$ cat src/rtl/uart_rx_sampler_pkg.sv
// uart_rx_pkg: shared widths, legal prescale values, frame lengths and sample-point helper
package uart_rx_pkg;
  localparam int DEF_PRESCALE_W = 6;
  localparam int DEF_BIT_CNT_W = 4;
  localparam int PRESC_8 = 8;
  localparam int PRESC_16 = 16;
  localparam int PRESC_32 = 32;
  localparam int FRAME_BITS_NOPAR = 10;
  localparam int FRAME_BITS_PAR = 11;
  function automatic int unsigned mid_point(input int unsigned prescale);
    return prescale >> 1;
  endfunction
endpackage

$ cat src/rtl/uart_rx_sampler_if.sv
// uart_rx_sampler_if: line, controls and sampler results shared between receive FSM and sampler
interface uart_rx_sampler_if
  import uart_rx_pkg::*;
#(
  parameter int PRESCALE_W = DEF_PRESCALE_W,
  parameter int BIT_CNT_W = DEF_BIT_CNT_W
);
  logic RX_IN;
  logic [PRESCALE_W-1:0] prescale;
  logic enable;
  logic data_sample_enable;
  logic reset_counters;
  logic rx_sync;
  logic [PRESCALE_W-1:0] edge_cnt;
  logic [BIT_CNT_W-1:0] bit_cnt;
  logic sampled_bit;
  logic sample_valid;
  modport master (
    output RX_IN, prescale, enable, data_sample_enable, reset_counters,
    input rx_sync, edge_cnt, bit_cnt, sampled_bit, sample_valid
  );
  modport slave (
    input RX_IN, prescale, enable, data_sample_enable, reset_counters,
    output rx_sync, edge_cnt, bit_cnt, sampled_bit, sample_valid
  );
endinterface

$ cat src/rtl/uart_rx_sampler_edge_bit_counter.sv
// uart_rx_edge_bit_counter: oversample tick counter with wrap and saturating bit counter
module uart_rx_edge_bit_counter
  import uart_rx_pkg::*;
#(
  parameter int PRESCALE_W = DEF_PRESCALE_W,
  parameter int BIT_CNT_W = DEF_BIT_CNT_W
) (
  input  logic CLK,
  input  logic RST,
  input  logic [PRESCALE_W-1:0] prescale,
  input  logic enable,
  input  logic reset_counters,
  output logic [PRESCALE_W-1:0] edge_cnt,
  output logic [BIT_CNT_W-1:0] bit_cnt
);
  logic wrap;
  assign wrap = edge_cnt >= prescale - PRESCALE_W'(1);
  always_ff @(posedge CLK) begin
    if (RST || reset_counters) begin
      edge_cnt <= '0;
      bit_cnt <= '0;
    end else if (enable) begin
      edge_cnt <= wrap ? '0 : edge_cnt + PRESCALE_W'(1);
      if (wrap && bit_cnt != '1) bit_cnt <= bit_cnt + BIT_CNT_W'(1);
    end
  end
endmodule

$ cat src/rtl/uart_rx_sampler.sv
// uart_rx_sampler: RX_IN synchroniser, edge/bit counters and 3-sample majority voter
module uart_rx_sampler
  import uart_rx_pkg::*;
#(
  parameter int SYNC_STAGES = 2,
  parameter int PRESCALE_W = DEF_PRESCALE_W,
  parameter int BIT_CNT_W = DEF_BIT_CNT_W
) (
  input logic CLK,
  input logic RST,
  uart_rx_sampler_if.slave rx
);
  logic [SYNC_STAGES-1:0] sync_q;
  logic [PRESCALE_W-1:0] half;
  logic [2:0] samp;
  logic [1:0] n;
  logic cap, at0, at1, at2, vote, bit_q;
  always_ff @(posedge CLK) begin
    if (RST) sync_q <= '1;
    else sync_q <= {sync_q[SYNC_STAGES-2:0], rx.RX_IN};
  end
  assign rx.rx_sync = sync_q[SYNC_STAGES-1];
  uart_rx_edge_bit_counter #(.PRESCALE_W(PRESCALE_W), .BIT_CNT_W(BIT_CNT_W)) u_cnt (
    .CLK(CLK),
    .RST(RST),
    .prescale(rx.prescale),
    .enable(rx.enable),
    .reset_counters(rx.reset_counters),
    .edge_cnt(rx.edge_cnt),
    .bit_cnt(rx.bit_cnt)
  );
  assign half = PRESCALE_W'(mid_point(32'(rx.prescale)));
  assign cap = rx.enable && rx.data_sample_enable && !rx.reset_counters;
  assign at0 = cap && rx.edge_cnt == half - PRESCALE_W'(2);
  assign at1 = cap && rx.edge_cnt == half - PRESCALE_W'(1);
  assign at2 = cap && rx.edge_cnt == half;
  assign vote = at2 && n == 2'd2;
  always_ff @(posedge CLK) begin
    if (RST) begin
      samp <= 3'b111;
      n <= '0;
      rx.sample_valid <= 1'b0;
      bit_q <= 1'b1;
    end else begin
      rx.sample_valid <= vote;
      bit_q <= rx.sampled_bit;
      if (rx.reset_counters || (rx.edge_cnt == '0 && !at0)) begin
        samp <= 3'b111;
        n <= '0;
      end else if (at0 || at1 || at2) begin
        samp <= {samp[1:0], rx.rx_sync};
        n <= at0 ? 2'd1 : (at1 && n == 2'd1) ? 2'd2 : 2'd0;
      end
    end
  end
  assign rx.sampled_bit = rx.sample_valid ? (samp[0] & samp[1]) | (samp[0] & samp[2]) | (samp[1] & samp[2]) : bit_q;
endmodule
$ cat src/flat_wrapper.sv
// flat-port wrapper written by rule: the top's interface ports become plain ports
module uart_rx_sampler_flat import uart_rx_pkg::*;
#(
  parameter int SYNC_STAGES = 2,
  parameter int PRESCALE_W = DEF_PRESCALE_W,
  parameter int BIT_CNT_W = DEF_BIT_CNT_W
)
  (CLK, RST, rx_RX_IN, rx_prescale, rx_enable, rx_data_sample_enable, rx_reset_counters, rx_rx_sync, rx_edge_cnt, rx_bit_cnt, rx_sampled_bit, rx_sample_valid);
  uart_rx_sampler_if #(.PRESCALE_W(PRESCALE_W), .BIT_CNT_W(BIT_CNT_W)) rx_i ();
  input logic CLK;
  input logic RST;
  input wire logic [$bits(rx_i.RX_IN)-1:0] rx_RX_IN;
  input wire logic [$bits(rx_i.prescale)-1:0] rx_prescale;
  input wire logic [$bits(rx_i.enable)-1:0] rx_enable;
  input wire logic [$bits(rx_i.data_sample_enable)-1:0] rx_data_sample_enable;
  input wire logic [$bits(rx_i.reset_counters)-1:0] rx_reset_counters;
  output wire logic [$bits(rx_i.rx_sync)-1:0] rx_rx_sync;
  output wire logic [$bits(rx_i.edge_cnt)-1:0] rx_edge_cnt;
  output wire logic [$bits(rx_i.bit_cnt)-1:0] rx_bit_cnt;
  output wire logic [$bits(rx_i.sampled_bit)-1:0] rx_sampled_bit;
  output wire logic [$bits(rx_i.sample_valid)-1:0] rx_sample_valid;
  assign rx_i.RX_IN = rx_RX_IN;
  assign rx_i.prescale = rx_prescale;
  assign rx_i.enable = rx_enable;
  assign rx_i.data_sample_enable = rx_data_sample_enable;
  assign rx_i.reset_counters = rx_reset_counters;
  assign rx_rx_sync = rx_i.rx_sync;
  assign rx_edge_cnt = rx_i.edge_cnt;
  assign rx_bit_cnt = rx_i.bit_cnt;
  assign rx_sampled_bit = rx_i.sampled_bit;
  assign rx_sample_valid = rx_i.sample_valid;
  uart_rx_sampler #(.SYNC_STAGES(SYNC_STAGES), .PRESCALE_W(PRESCALE_W), .BIT_CNT_W(BIT_CNT_W)) u_core (.CLK(CLK), .RST(RST), .rx(rx_i));
endmodule
$ cat config.mk
export PLATFORM = ihp-sg13g2
export DESIGN_NAME = uart_rx_sampler_flat
export DESIGN_NICKNAME = d
export VERILOG_FILES = /design/src/rtl/uart_rx_sampler_pkg.sv /design/src/rtl/uart_rx_sampler_if.sv /design/src/rtl/uart_rx_sampler_edge_bit_counter.sv /design/src/rtl/uart_rx_sampler.sv /design/src/flat_wrapper.sv
export SDC_FILE = /design/constraint.sdc
export NUM_CORES = 1
export LEC_CHECK = 0
export ABC_AREA = 1
export CAP_MARGIN = 20
export CORE_MARGIN = 20
export CORE_UTILIZATION = 45
export CTS_CLUSTER_SIZE = 6
export DETAILED_ROUTE_END_ITERATION = 10
export DONT_BUFFER_PORTS = 1
export PLACE_DENSITY = 0.72
export REMOVE_ABC_BUFFERS = 1
export SKIP_CTS_REPAIR_TIMING = 1
export SLEW_MARGIN = 10
export SYNTH_ARGS = -nofsm -noshare
export SYNTH_HDL_FRONTEND = slang
export SYNTH_SLANG_ARGS = --single-unit
$ cat constraint.sdc
create_clock -name CLK -period 1.4 [get_ports CLK]
set_input_delay 0.42 -clock CLK [delete_from_list [all_inputs] [get_ports CLK]]
set_output_delay 0.42 -clock CLK [all_outputs]
set_load 0.03 [all_outputs]
**Word-level counts from Yosys, hierarchy flattened**

Cells that the tools add are included.
Widths: inputs -> output; s select.

- Shift-type cells: 0
- Bitwise gates (word level): 5
- Div/mod/pow operators: 0
- Equal/unequal tests: 6
- Add/sub/neg operators: 5
- Reduce and logical (&&, ||, !) cells: 18
- $lt $le $gt $ge: 1
- Multiplexer cells: 4
- Multiply operators: 0

Operators by type and width:

| cell | number |
|---|---|
| $eq 6x6->1 | 2 |
| $logic_and 1x1->1 | 9 |
| $add 6x1->6 const B | 1 |
| $eq 6x5->1 | 1 |
| $ge 6x6->1 | 1 |
| $logic_not 6->1 | 1 |
| $mux 6 | 1 |
| $sub 5x1->6 const B | 1 |
| $sub 5x2->6 const B | 1 |
| $sub 6x1->6 const B | 1 |
| $add 4x1->4 const B | 1 |
| $logic_or 1x1->1 | 4 |
| $mux 2 | 2 |
| $ne 4x4->1 const B | 1 |
| $and 1x1->1 | 3 |
| $eq 2x1->1 const B | 1 |
| $eq 2x2->1 const B | 1 |
| $logic_not 1->1 | 2 |
| $or 1x1->1 | 2 |
| $reduce_and 2->1 | 1 |
| $reduce_or 2->1 | 1 |
| $mux 1 | 1 |

- Logic and storage cells: 46
- Input bits: 12
- Output and inout port bits: 13
- Register bits after elaboration: 19
- Memories: 0
- Memory bits (read-only): 0
- Bits in writable memories: 0
- Latch bits: 0

**Depth between registers and ports, before layout**

Gate-level depths: netlist (run 1).

- Depth in word-level cells: 7
- Depth in mapped cells: 13
- Mapped depth without buffers: 13

**By module**

From an unflattened synthesis (run 1), not the netlist that was laid out.

- Cells, all modules: 213
- Area total of the unflattened synthesis: 2,594.6 µm²

By module, submodules not included:

| module | seq. area each (µm²) | cells each | area each (µm²) | instances |
|---|---|---|---|---|
| uart_rx_sampler | 440.9 | 115 | 1,366.2 | 1 |
| uart_rx_edge_bit_counter | 489.9 | 98 | 1,228.3 | 1 |

**Least setup slack after synthesis (run 1)**

No wires, ideal clock.

- Path type: input -> register
- Start point: in rx_prescale[0]
- End point: reg u_core.u_cnt.edge_cnt[0]
- Required time: 1.274 ns
- Stages on the path: 9
- Buffers on the path: 0
- Setup slack: 0.063 ns
- Arrival: 1.210 ns
- Cell sequence: nor2_1 -> nand2_2 -> xnor2_1 -> a21oi_1 -> nand2_1 -> nand2_2 -> nand2_2 -> o21ai_1 -> nor2_1

- Cells in the longest elaborated chain, start to end: 3

RTL lines:

| item | line | RTL |
|---|---|---|
| start, declared | flat_wrapper.sv:13 | `input wire logic [$bits(rx_i.prescale)-1:0] rx_prescale;` |
| $sub 6x1->6 | uart_rx_sampler_edge_bit_counter.sv:17 | `assign wrap = edge_cnt >= prescale - PRESCALE_W'(1);` |
| $ge 6x6->1 | uart_rx_sampler_edge_bit_counter.sv:17 |  |
| $mux 6 | uart_rx_sampler_edge_bit_counter.sv:23 | `edge_cnt <= wrap ? '0 : edge_cnt + PRESCALE_W'(1);` |
| end signal, assigned | uart_rx_sampler_edge_bit_counter.sv:23 |  |
| end, declared | uart_rx_sampler_edge_bit_counter.sv:13 | `output logic [PRESCALE_W-1:0] edge_cnt,` |

No other way between the ends.
A chain may end at the register's enable or synchronous reset.

**Final worst setup path (run 1)**

- Start point: reg u_core.u_cnt.edge_cnt[3]
- End point: reg u_core.n[1]

- Cells in the longest elaborated chain, start to end: 6
- Elaborated cells on any way between the ends: 16
- Classes of those cells: 3 x eq/ne; 2 x mux; 11 x reduce/logical

RTL lines:

| item | line | RTL |
|---|---|---|
| $eq 6x6->1 | uart_rx_sampler.sv:34 | `assign at0 = cap && rx.edge_cnt == half - PRESCALE_W'(2);` |
| $logic_and 1x1->1 | uart_rx_sampler.sv:34 |  |
| $logic_not 1->1 | uart_rx_sampler.sv:47 | `if (rx.reset_counters \|\| (rx.edge_cnt == '0 && !at0)) begin` |
| $logic_and 1x1->1 | uart_rx_sampler.sv:47 |  |
| $logic_or 1x1->1 | uart_rx_sampler.sv:47 |  |
| $reduce_or 2->1 (no line) | n/a |  |
| end signal, assigned | uart_rx_sampler.sv:52 | `n <= at0 ? 2'd1 : (at1 && n == 2'd1) ? 2'd2 : 2'd0;` |
| end, declared | uart_rx_sampler.sv:16 | `logic [1:0] n;` |

Several ways; a longest one is shown, not always the timed one.

==> impl_metrics.ini, run 1 <==
[drt]
drt_iter0_markers = 94
wl_um = 4710
dr.pass1.iters = 4
viasPerCell = 5.68
antenna_left = 0
drc = 0
wire_per_inst_um = 21.6
dr_total_vias = 1239

[run]
maxCapViolCount = 0

[synth]
synth_area_mm2 = 0.00230
synth-seq-cells = 19
yosysMostFrequentCell = nand2_1
ys.flop_type = dfrbpq_1
synth_common_cells = 36 x nand2_1, 23 x nor2_1, 20 x inv_1
synth.area.top_cells = dfrbpq_1 40%, nand2_1 11%, nor2_1 7.3%, nand3_1 6.3%, a21oi_1 5.5%
yosysUniqueCellTypes = 21
synth_top_cell_area_share_pct = 40.5
ys_warn_count = 1
syn_area_per_cell_um2 = 12.9
seq_area_frac_synth_pct = 40.5
synth_top_area_cell = dfrbpq_1
synth_cells = 179

[cells_and_area]
fin_cells = 218
drive_gt1_share_pct = 9.17
fillers = 289
nets = 231
area_growth_pct = 15.1
n_antenna_cell = 0

[cts]
root_buffer = buf_4
numCtsBuffers = 5
h-tree-depth = 2
clock-sinks = 19
cts_tree = done
cts.reportedPaths.clkPinSlew_ns = 0.04
clockBufferDepth = 2
clk_latency_ns = 0.19

[placed_design]
dp_cells = 211
dpl.hpwl_um = 3900
routabilityCongestion = 0.485
pre_cts_slack_ns = -0.0960
portBuffers = 0

[die]
dieArea_mm2 = 0.0124
die_w_um = 112
core_region_area_mm2 = 0.00483
rows = 18
io_pins = 25
die_h_um = 112
taps = 0
initial_utilization_pct = 47.6

[timing]
setup_violations = 0
fin_ws_ns = 0.0872
drv_slew = 0
drv_fanout = 0
fmax_ghz = 0.762
period_share_pct = 93.8
slew_headroom_pct = 91.3
hold_viol_final = 0
finalClockSkew_ns = 0.00623
fin_crit_ns = 1.31
tightest_slew_ns = 0.218
hold_ws_ns = 0.272
rsz0062_at_grt = no

[setup_path]
startpoint_type = flip-flop
timing.rr.end = u_core.n[1]
cp-end-kind = flip-flop
reg2reg_depth = 8
worstPathArrival_ns = 1.37
crit_type = reg2reg
reg2reg_from = u_core.u_cnt.edge_cnt[3]
crit_fanout = 7
rrSetupSlack_ns = 0.09
required_ns = 1.45

[global_routing]
antenna_found_initial = 0
track_usage_pct = 5.48
grt_pass1_vias = 1221
grt_pass1_wl_um = 7400
overflow = 0
grt_max_degree = 8

[power]
ir_drop_v = 0.00272
power.density_mw_per_mm2 = 398
p_leak_nw = 144
p_total_mw = 1.05

[worst_hold_path]
holdPathEnd = u_core.sync_q[1]
hold_class = reg2reg
whs_path_depth = 1
hp-start = u_core.sync_q[0]

[status]
status = complete, no violations
==> registers in the layout (all words and copies together) (netlist names) <==
name                    cells
u_core.u_cnt.edge_cnt       6
u_core.u_cnt.bit_cnt        4
u_core.samp                 3
u_core.n                    2
u_core.sync_q               2
u_core.bit_q                1
u_core.rx.sample_valid      1
==> critical path: stages, from the launching register on <==
cell and delay [ns]:
dfrbpq_1 0.25, xnor2_1 0.13, buf_2 0.13, inv_1 0.04, o21ai_1 0.12, nand4_1 0.15
buf_2 0.14, nand3b_1 0.13, a21oi_1 0.09
==> worst max-delay path by stage <==
stage	startpoint	end	slack, ns	cells past startpoint
after floorplan	rx_prescale[0]	u_core.u_cnt.edge_cnt[0]	0.06	9
after global placement	rx_prescale[2]	u_core.u_cnt.bit_cnt[2]	0.03	10
after detailed placement	rx_reset_counters	u_core.n[1]	-0.1	8
after CTS	u_core.u_cnt.edge_cnt[3]	u_core.n[1]	0.07	7
after global routing	u_core.u_cnt.edge_cnt[3]	u_core.n[1]	0.004	9
final	u_core.u_cnt.edge_cnt[3]	u_core.n[1]	0.09	8
==> stage by stage <==
step / util, % / instance area (µm²) / TNS [ns]
final: 54.8 / 2650 / 0
after detailed placement: 52.4 / 2530 / -0.385
after global placement: 52.4 / 2530 / 0
after CTS: 54.1 / 2610 / 0
after global routing: 54.8 / 2650 / 0
after floorplan: - / 2430 / 0
==> layout by cell type, fill, tap and decap left out, types with 7 or more instances in the layout <==
cell,count
a21oi_1,11
buf_1,11
dfrbpq_1,19
inv_1,21
nand2_1,36
nand3_1,16
nor2_1,23
o21ai_1,7
tiehi,19
xnor2_1,7
==> per-layer routing <==
metal / vias to the layer above / wire, µm / GRT usage (%)
Metal5: - / 0 / 0
Metal4: 0 / 222 / 0.547
Metal3: 37 / 1790 / 7.56
Metal2: 545 / 2700 / 14.9
Metal1: 657 / - / -
==> cell type report <==
cell class                      instances  area [µm²]  share of cell area, %
Clock inverter                          1        5.44                  0.205
Clock buffer                            5        72.6                   2.74
Timing Repair Buffer                   15         116                   4.38
Inverter                               20         109                   4.11
Tie cell                               19         138                   5.21
Sequential cell                        19         931                   35.1
Multi-Input combinational cell        139        1280                   48.2
==> cell families (layout without fill, tap and decap cells) <==
logic type                after synthesis  after routing  share of synthesized area (%)
and+or+nand+nor                       107            107                           39.1
xor gates and xnor gates               10             10                           6.31
DFF                                    19             19                           40.5
AOI/OAI and AO/OA                      21             21                           8.28
muxes                                   1              1                          0.789
buffers and inverters                  20             41                           4.73
other                                   1             19                          0.315
==> where the power goes <==
| part | internal (mW) | switching (mW) |
|---|---|---|
| logic | 0.0298 | 0.0522 |
| clock network | 0.133 | 0.118 |
| registers | 0.717 | 0.00362 |
Power figures use the tool's default switching activity.
==> inputs of run 2 (changes only) <==
- CORE_UTILIZATION: 45 -> 50
- PLACE_DENSITY: 0.72 -> 0.78
==> run 2 against run 1 <==
Register-to-register slack barely moved. Clock-buffer cell count is the same. Power down 5.9%. Clock skew rose by 0.0029 ns. Maximum frequency up 0.81%. Via count increased by 2.4%. Design area shrank 0.82%. Cell count down 0.46%. Largest cell class unchanged. Utilization is 6.0 points higher.
==> impl_metrics.ini, run 2 (synthesis gave the netlist of run 1 again) <==
[global_routing]
track_usage_pct = 5.87
grt_pass1_wl_um = 7390
grt_max_degree = 8
overflow = 0
grt_pass1_vias = 1241
antenna_found_initial = 0

[timing]
slew_headroom_pct = 91.2
tightest_slew_ns = 0.222
finalClockSkew_ns = 0.00914
setup_violations = 0
fin_ws_ns = 0.0978
hold_viol_final = 0
fin_crit_ns = 1.30
period_share_pct = 93.0
drv_slew = 0
setup_tns_ns = 0
drv_fanout = 0
fmax_ghz = 0.768

[setup_path]
crit_fanout = 7
crit_type = reg2reg
startpoint_type = flip-flop
worstPathArrival_ns = 1.36
cp-end-kind = flip-flop
required_ns = 1.46

[placed_design]
routabilityCongestion = 0.491
pre_cts_slack_ns = -0.0900
dpl.hpwl_um = 3710
portBuffers = 0

[cells_and_area]
largest_register_ffs = 6
multi_input_area_mm2 = 0.00128
largest-register = u_core.u_cnt.edge_cnt
seq_area_um2 = 931
fillers = 234
nets = 230
n_antenna_cell = 0
layout_common_cells = 36 x nand2_1, 23 x nor2_1, 21 x inv_1
final_common_cell = nand2_1
area_growth_pct = 14.2
drive_gt1_share_pct = 8.76
reg_top3 = u_core.u_cnt.edge_cnt: 6 flops, u_core.u_cnt.bit_cnt: 4 flops, u_core.samp: 3 flops

[die]
io_pins = 25
die_w_um = 108
core_region_area_mm2 = 0.00432
dieArea_mm2 = 0.0116
rows = 17
initial_utilization_pct = 53.3
taps = 0
die_h_um = 108

[cts]
h-tree-depth = 2
clockBufferDepth = 2
clk_latency_ns = 0.19
clock-sinks = 19
cts.reportedPaths.clkPinSlew_ns = 0.06
numCtsBuffers = 5
root_buffer = buf_2
cts_tree = done

[drt]
wl_metal4_um = 210
wire_per_inst_um = 21.0
wl_um = 4550
dr_total_vias = 1269
drc = 0
antenna_left = 0
wl_metal2_um = 2420
dr_wl_metal3_um = 1920
drt_iter0_markers = 82
viasPerCell = 5.85
dr.pass1.iters = 4

[run]
maxCapViolCount = 0

[power]
p_leak_nw = 116
power.density_mw_per_mm2 = 377
ir_drop_v = 0.00337

[status]
status = complete, no violations

[worst_hold_path]
hold_class = reg2reg
-- run 2: routing by layer --
layer	share of wire, %	global-route usage [%]
Metal4	4.6	0
Metal3	42	8.81
Metal5	0	0
Metal2	53	15.5
-- run 2: final cells by class --
type / instances / share of cell area, %
clock inverters: 1 / 0.207
repair buffers: 14 / 4.63
multi-input cells: 139 / 48.6
clock buffers: 5 / 1.73
inverters: 20 / 4.14
tie cells: 19 / 5.25
flip-flops and latches: 19 / 35.4
-- run 2: where the power goes --
group          switching [mW]  total [mW]  internal [mW]
registers             0.00348       0.716          0.713
clock network           0.119       0.192         0.0733
logic                  0.0518      0.0832         0.0314
-- run 2: final timing paths --
check / from / to / slack (ns) / cells past startpoint
setup reg to reg: u_core.u_cnt.edge_cnt[3] / u_core.n[1] / 0.1 / 8
hold / removal: u_core.sync_q[0] / u_core.sync_q[1] / 0.27 / 1
setup / recovery: u_core.u_cnt.edge_cnt[3] / u_core.n[1] / 0.1 / 8
hold reg to reg: u_core.sync_q[0] / u_core.sync_q[1] / 0.27 / 1
-- run 2: worst max-delay path: stages, from the launching register on --
cell      delay (ns)
dfrbpq_1        0.25
xnor2_1         0.21
buf_1           0.12
nor2_1          0.04
nor2_1          0.07
nand4_1         0.12
buf_1           0.16
nand3b_1        0.12
a21oi_1         0.08
-- run 2: through the flow --
stage | cells | hold WS [ns] | power [mW] | instance area (µm²) | util [%]
detailed placement | 209 | 0.258 | 0.805 | 2540 | 58.7
global placement | 209 | 0.254 | 0.803 | 2540 | 58.7
CTS | 215 | 0.268 | 0.992 | 2590 | 59.9
finish | 217 | 0.274 | 0.991 | 2630 | 60.8
global route | 217 | 0.256 | 1.02 | 2630 | 60.8
floorplan | 197 | 0.252 | 0.788 | 2430 | -
==> inputs of run 3 (changes only) <==
- clock period: 1.4 -> 1.65 ns (I/O delays scaled with it)
==> run 3 against run 2 <==
Power is 16% lower. Sequential cell count unchanged. Worst hold slack better by 0.0017 ns. Combinational power is 26% lower. Clock skew down 0.0021 ns. Register-to-register slack gained 0.14 ns. Largest cell class unchanged. Highest routed layer unchanged.
==> impl_metrics.ini, run 3 (synthesis gave the netlist of run 1 again) <==
[status]
status = complete, no violations

[power]
p_int_mw = 0.689
clock_power_share_pct = 19.5
sequentialPowerShare_pct = 73.1
combPwrFrac_pct = 7.4
p_leak_nw = 120
p_total_mw = 0.834
ir_drop_v = 0.00351
p_sw_mw = 0.144
power.density_mw_per_mm2 = 332
swShare_pct = 17.3

[timing]
fin_crit_ns = 1.43
setup_violations = 0
hold_ws_ns = 0.276
period_share_pct = 86.7
tightest_slew_ns = 0.389
finalClockSkew_ns = 0.00703
slew_headroom_pct = 84.5
drv_slew = 0
fmax_ghz = 0.699
fin_ws_ns = 0.219
rsz0062_at_grt = no
drv_fanout = 0
hold_viol_final = 0
setup_tns_ns = 0

[drt]
wire_per_inst_um = 20.9
viasPerCell = 5.89
drt_iter0_markers = 67
dr.pass1.iters = 4
dr_total_vias = 1219
wl_um = 4330
drc = 0
antenna_left = 0

[die]
dieArea_mm2 = 0.0116
die_w_um = 108
taps = 0
initial_utilization_pct = 53.3
core_region_area_mm2 = 0.00432
rows = 17
io_pins = 25
die_h_um = 108

[placed_design]
routabilityCongestion = 0.490
pre_cts_slack_ns = 0.00896
portBuffers = 0
dpl.hpwl_um = 3560
placed_cell_area_mm2 = 0.00246
dp_cells = 201

[cts]
clk_latency_ns = 0.19
clock-sinks = 19
cts.reportedPaths.clkPinSlew_ns = 0.06
cts_tree = done
clockBufferDepth = 2
root_buffer = buf_2
h-tree-depth = 2
numCtsBuffers = 5

[cells_and_area]
fin_cells = 207
final_common_cell = nand2_1
nets = 220
n_antenna_cell = 0
drive_gt1_share_pct = 5.80
utilization_pct = 58.2
reg_top3 = u_core.u_cnt.edge_cnt: 6 flops, u_core.u_cnt.bit_cnt: 4 flops, u_core.samp: 3 flops
largest_register_ffs = 6
stdcell_area_mm2 = 0.00251
layout_common_cells = 36 x nand2_1, 23 x nor2_1, 21 x inv_1
largest-register = u_core.u_cnt.edge_cnt
area_growth_pct = 9.15

[global_routing]
grt_max_degree = 9
antenna_found_initial = 0
track_usage_pct = 5.66
overflow = 0
grt_pass1_vias = 1167
grt_pass1_wl_um = 7060

[setup_path]
rrSetupSlack_ns = 0.24
cp-end-kind = flip-flop
crit_type = in2reg
worstPathArrival_ns = 1.50
required_ns = 1.72
crit_fanout = 6
startpoint_type = input port

[run]
maxCapViolCount = 0

[worst_hold_path]
hold_class = reg2reg
==> run 3: final timing paths <==
| path | cells after the start | startpoint | end |
|---|---|---|---|
| max | 9 | rx_prescale[0] | u_core.u_cnt.edge_cnt[3] |
| max reg2reg | 8 | u_core.u_cnt.edge_cnt[0] | u_core.n[1] |
| min | 1 | u_core.sync_q[0] | u_core.sync_q[1] |
| min reg2reg | 1 | u_core.sync_q[0] | u_core.sync_q[1] |
==> run 3: per-layer routing <==
layer	track usage, %	vias up	routed length [µm]
Metal5	0	-	0
Metal4	0	0	105
Metal3	8.74	29	1880
Metal2	14.7	554	2340
Metal1	-	636	-
==> run 3: area by class of cell <==
class	instances	area, µm²
inverter	20	109
sequential	19	931
timing repair buffer	4	29.0
tie	19	138
fill	248	1810
multi-input combinational	139	1250
clock buffer	5	45.4
clock inverter	1	5.44
==> run 3: critical path: stages <==
cell	delay, ns
nor2_1	0.12
nand2_2	0.09
xnor2_1	0.13
a21oi_1	0.09
nand2_1	0.09
nand2_2	0.09
nand2_2	0.06
o21ai_1	0.25
nor2_1	0.09
==> run 3: power by group through the flow <==
stage / Combinational [mW] / Clock, mW / Sequential (mW)
4_1_cts: 0.0599 / 0.168 / 0.610
3_3_place_gp: 0.0578 / 0 / 0.620
5_1_grt: 0.0696 / 0.184 / 0.609
6_report: 0.0615 / 0.162 / 0.610
2_1_floorplan: 0.0493 / 0 / 0.620
3_5_place_dp: 0.0595 / 0 / 0.620
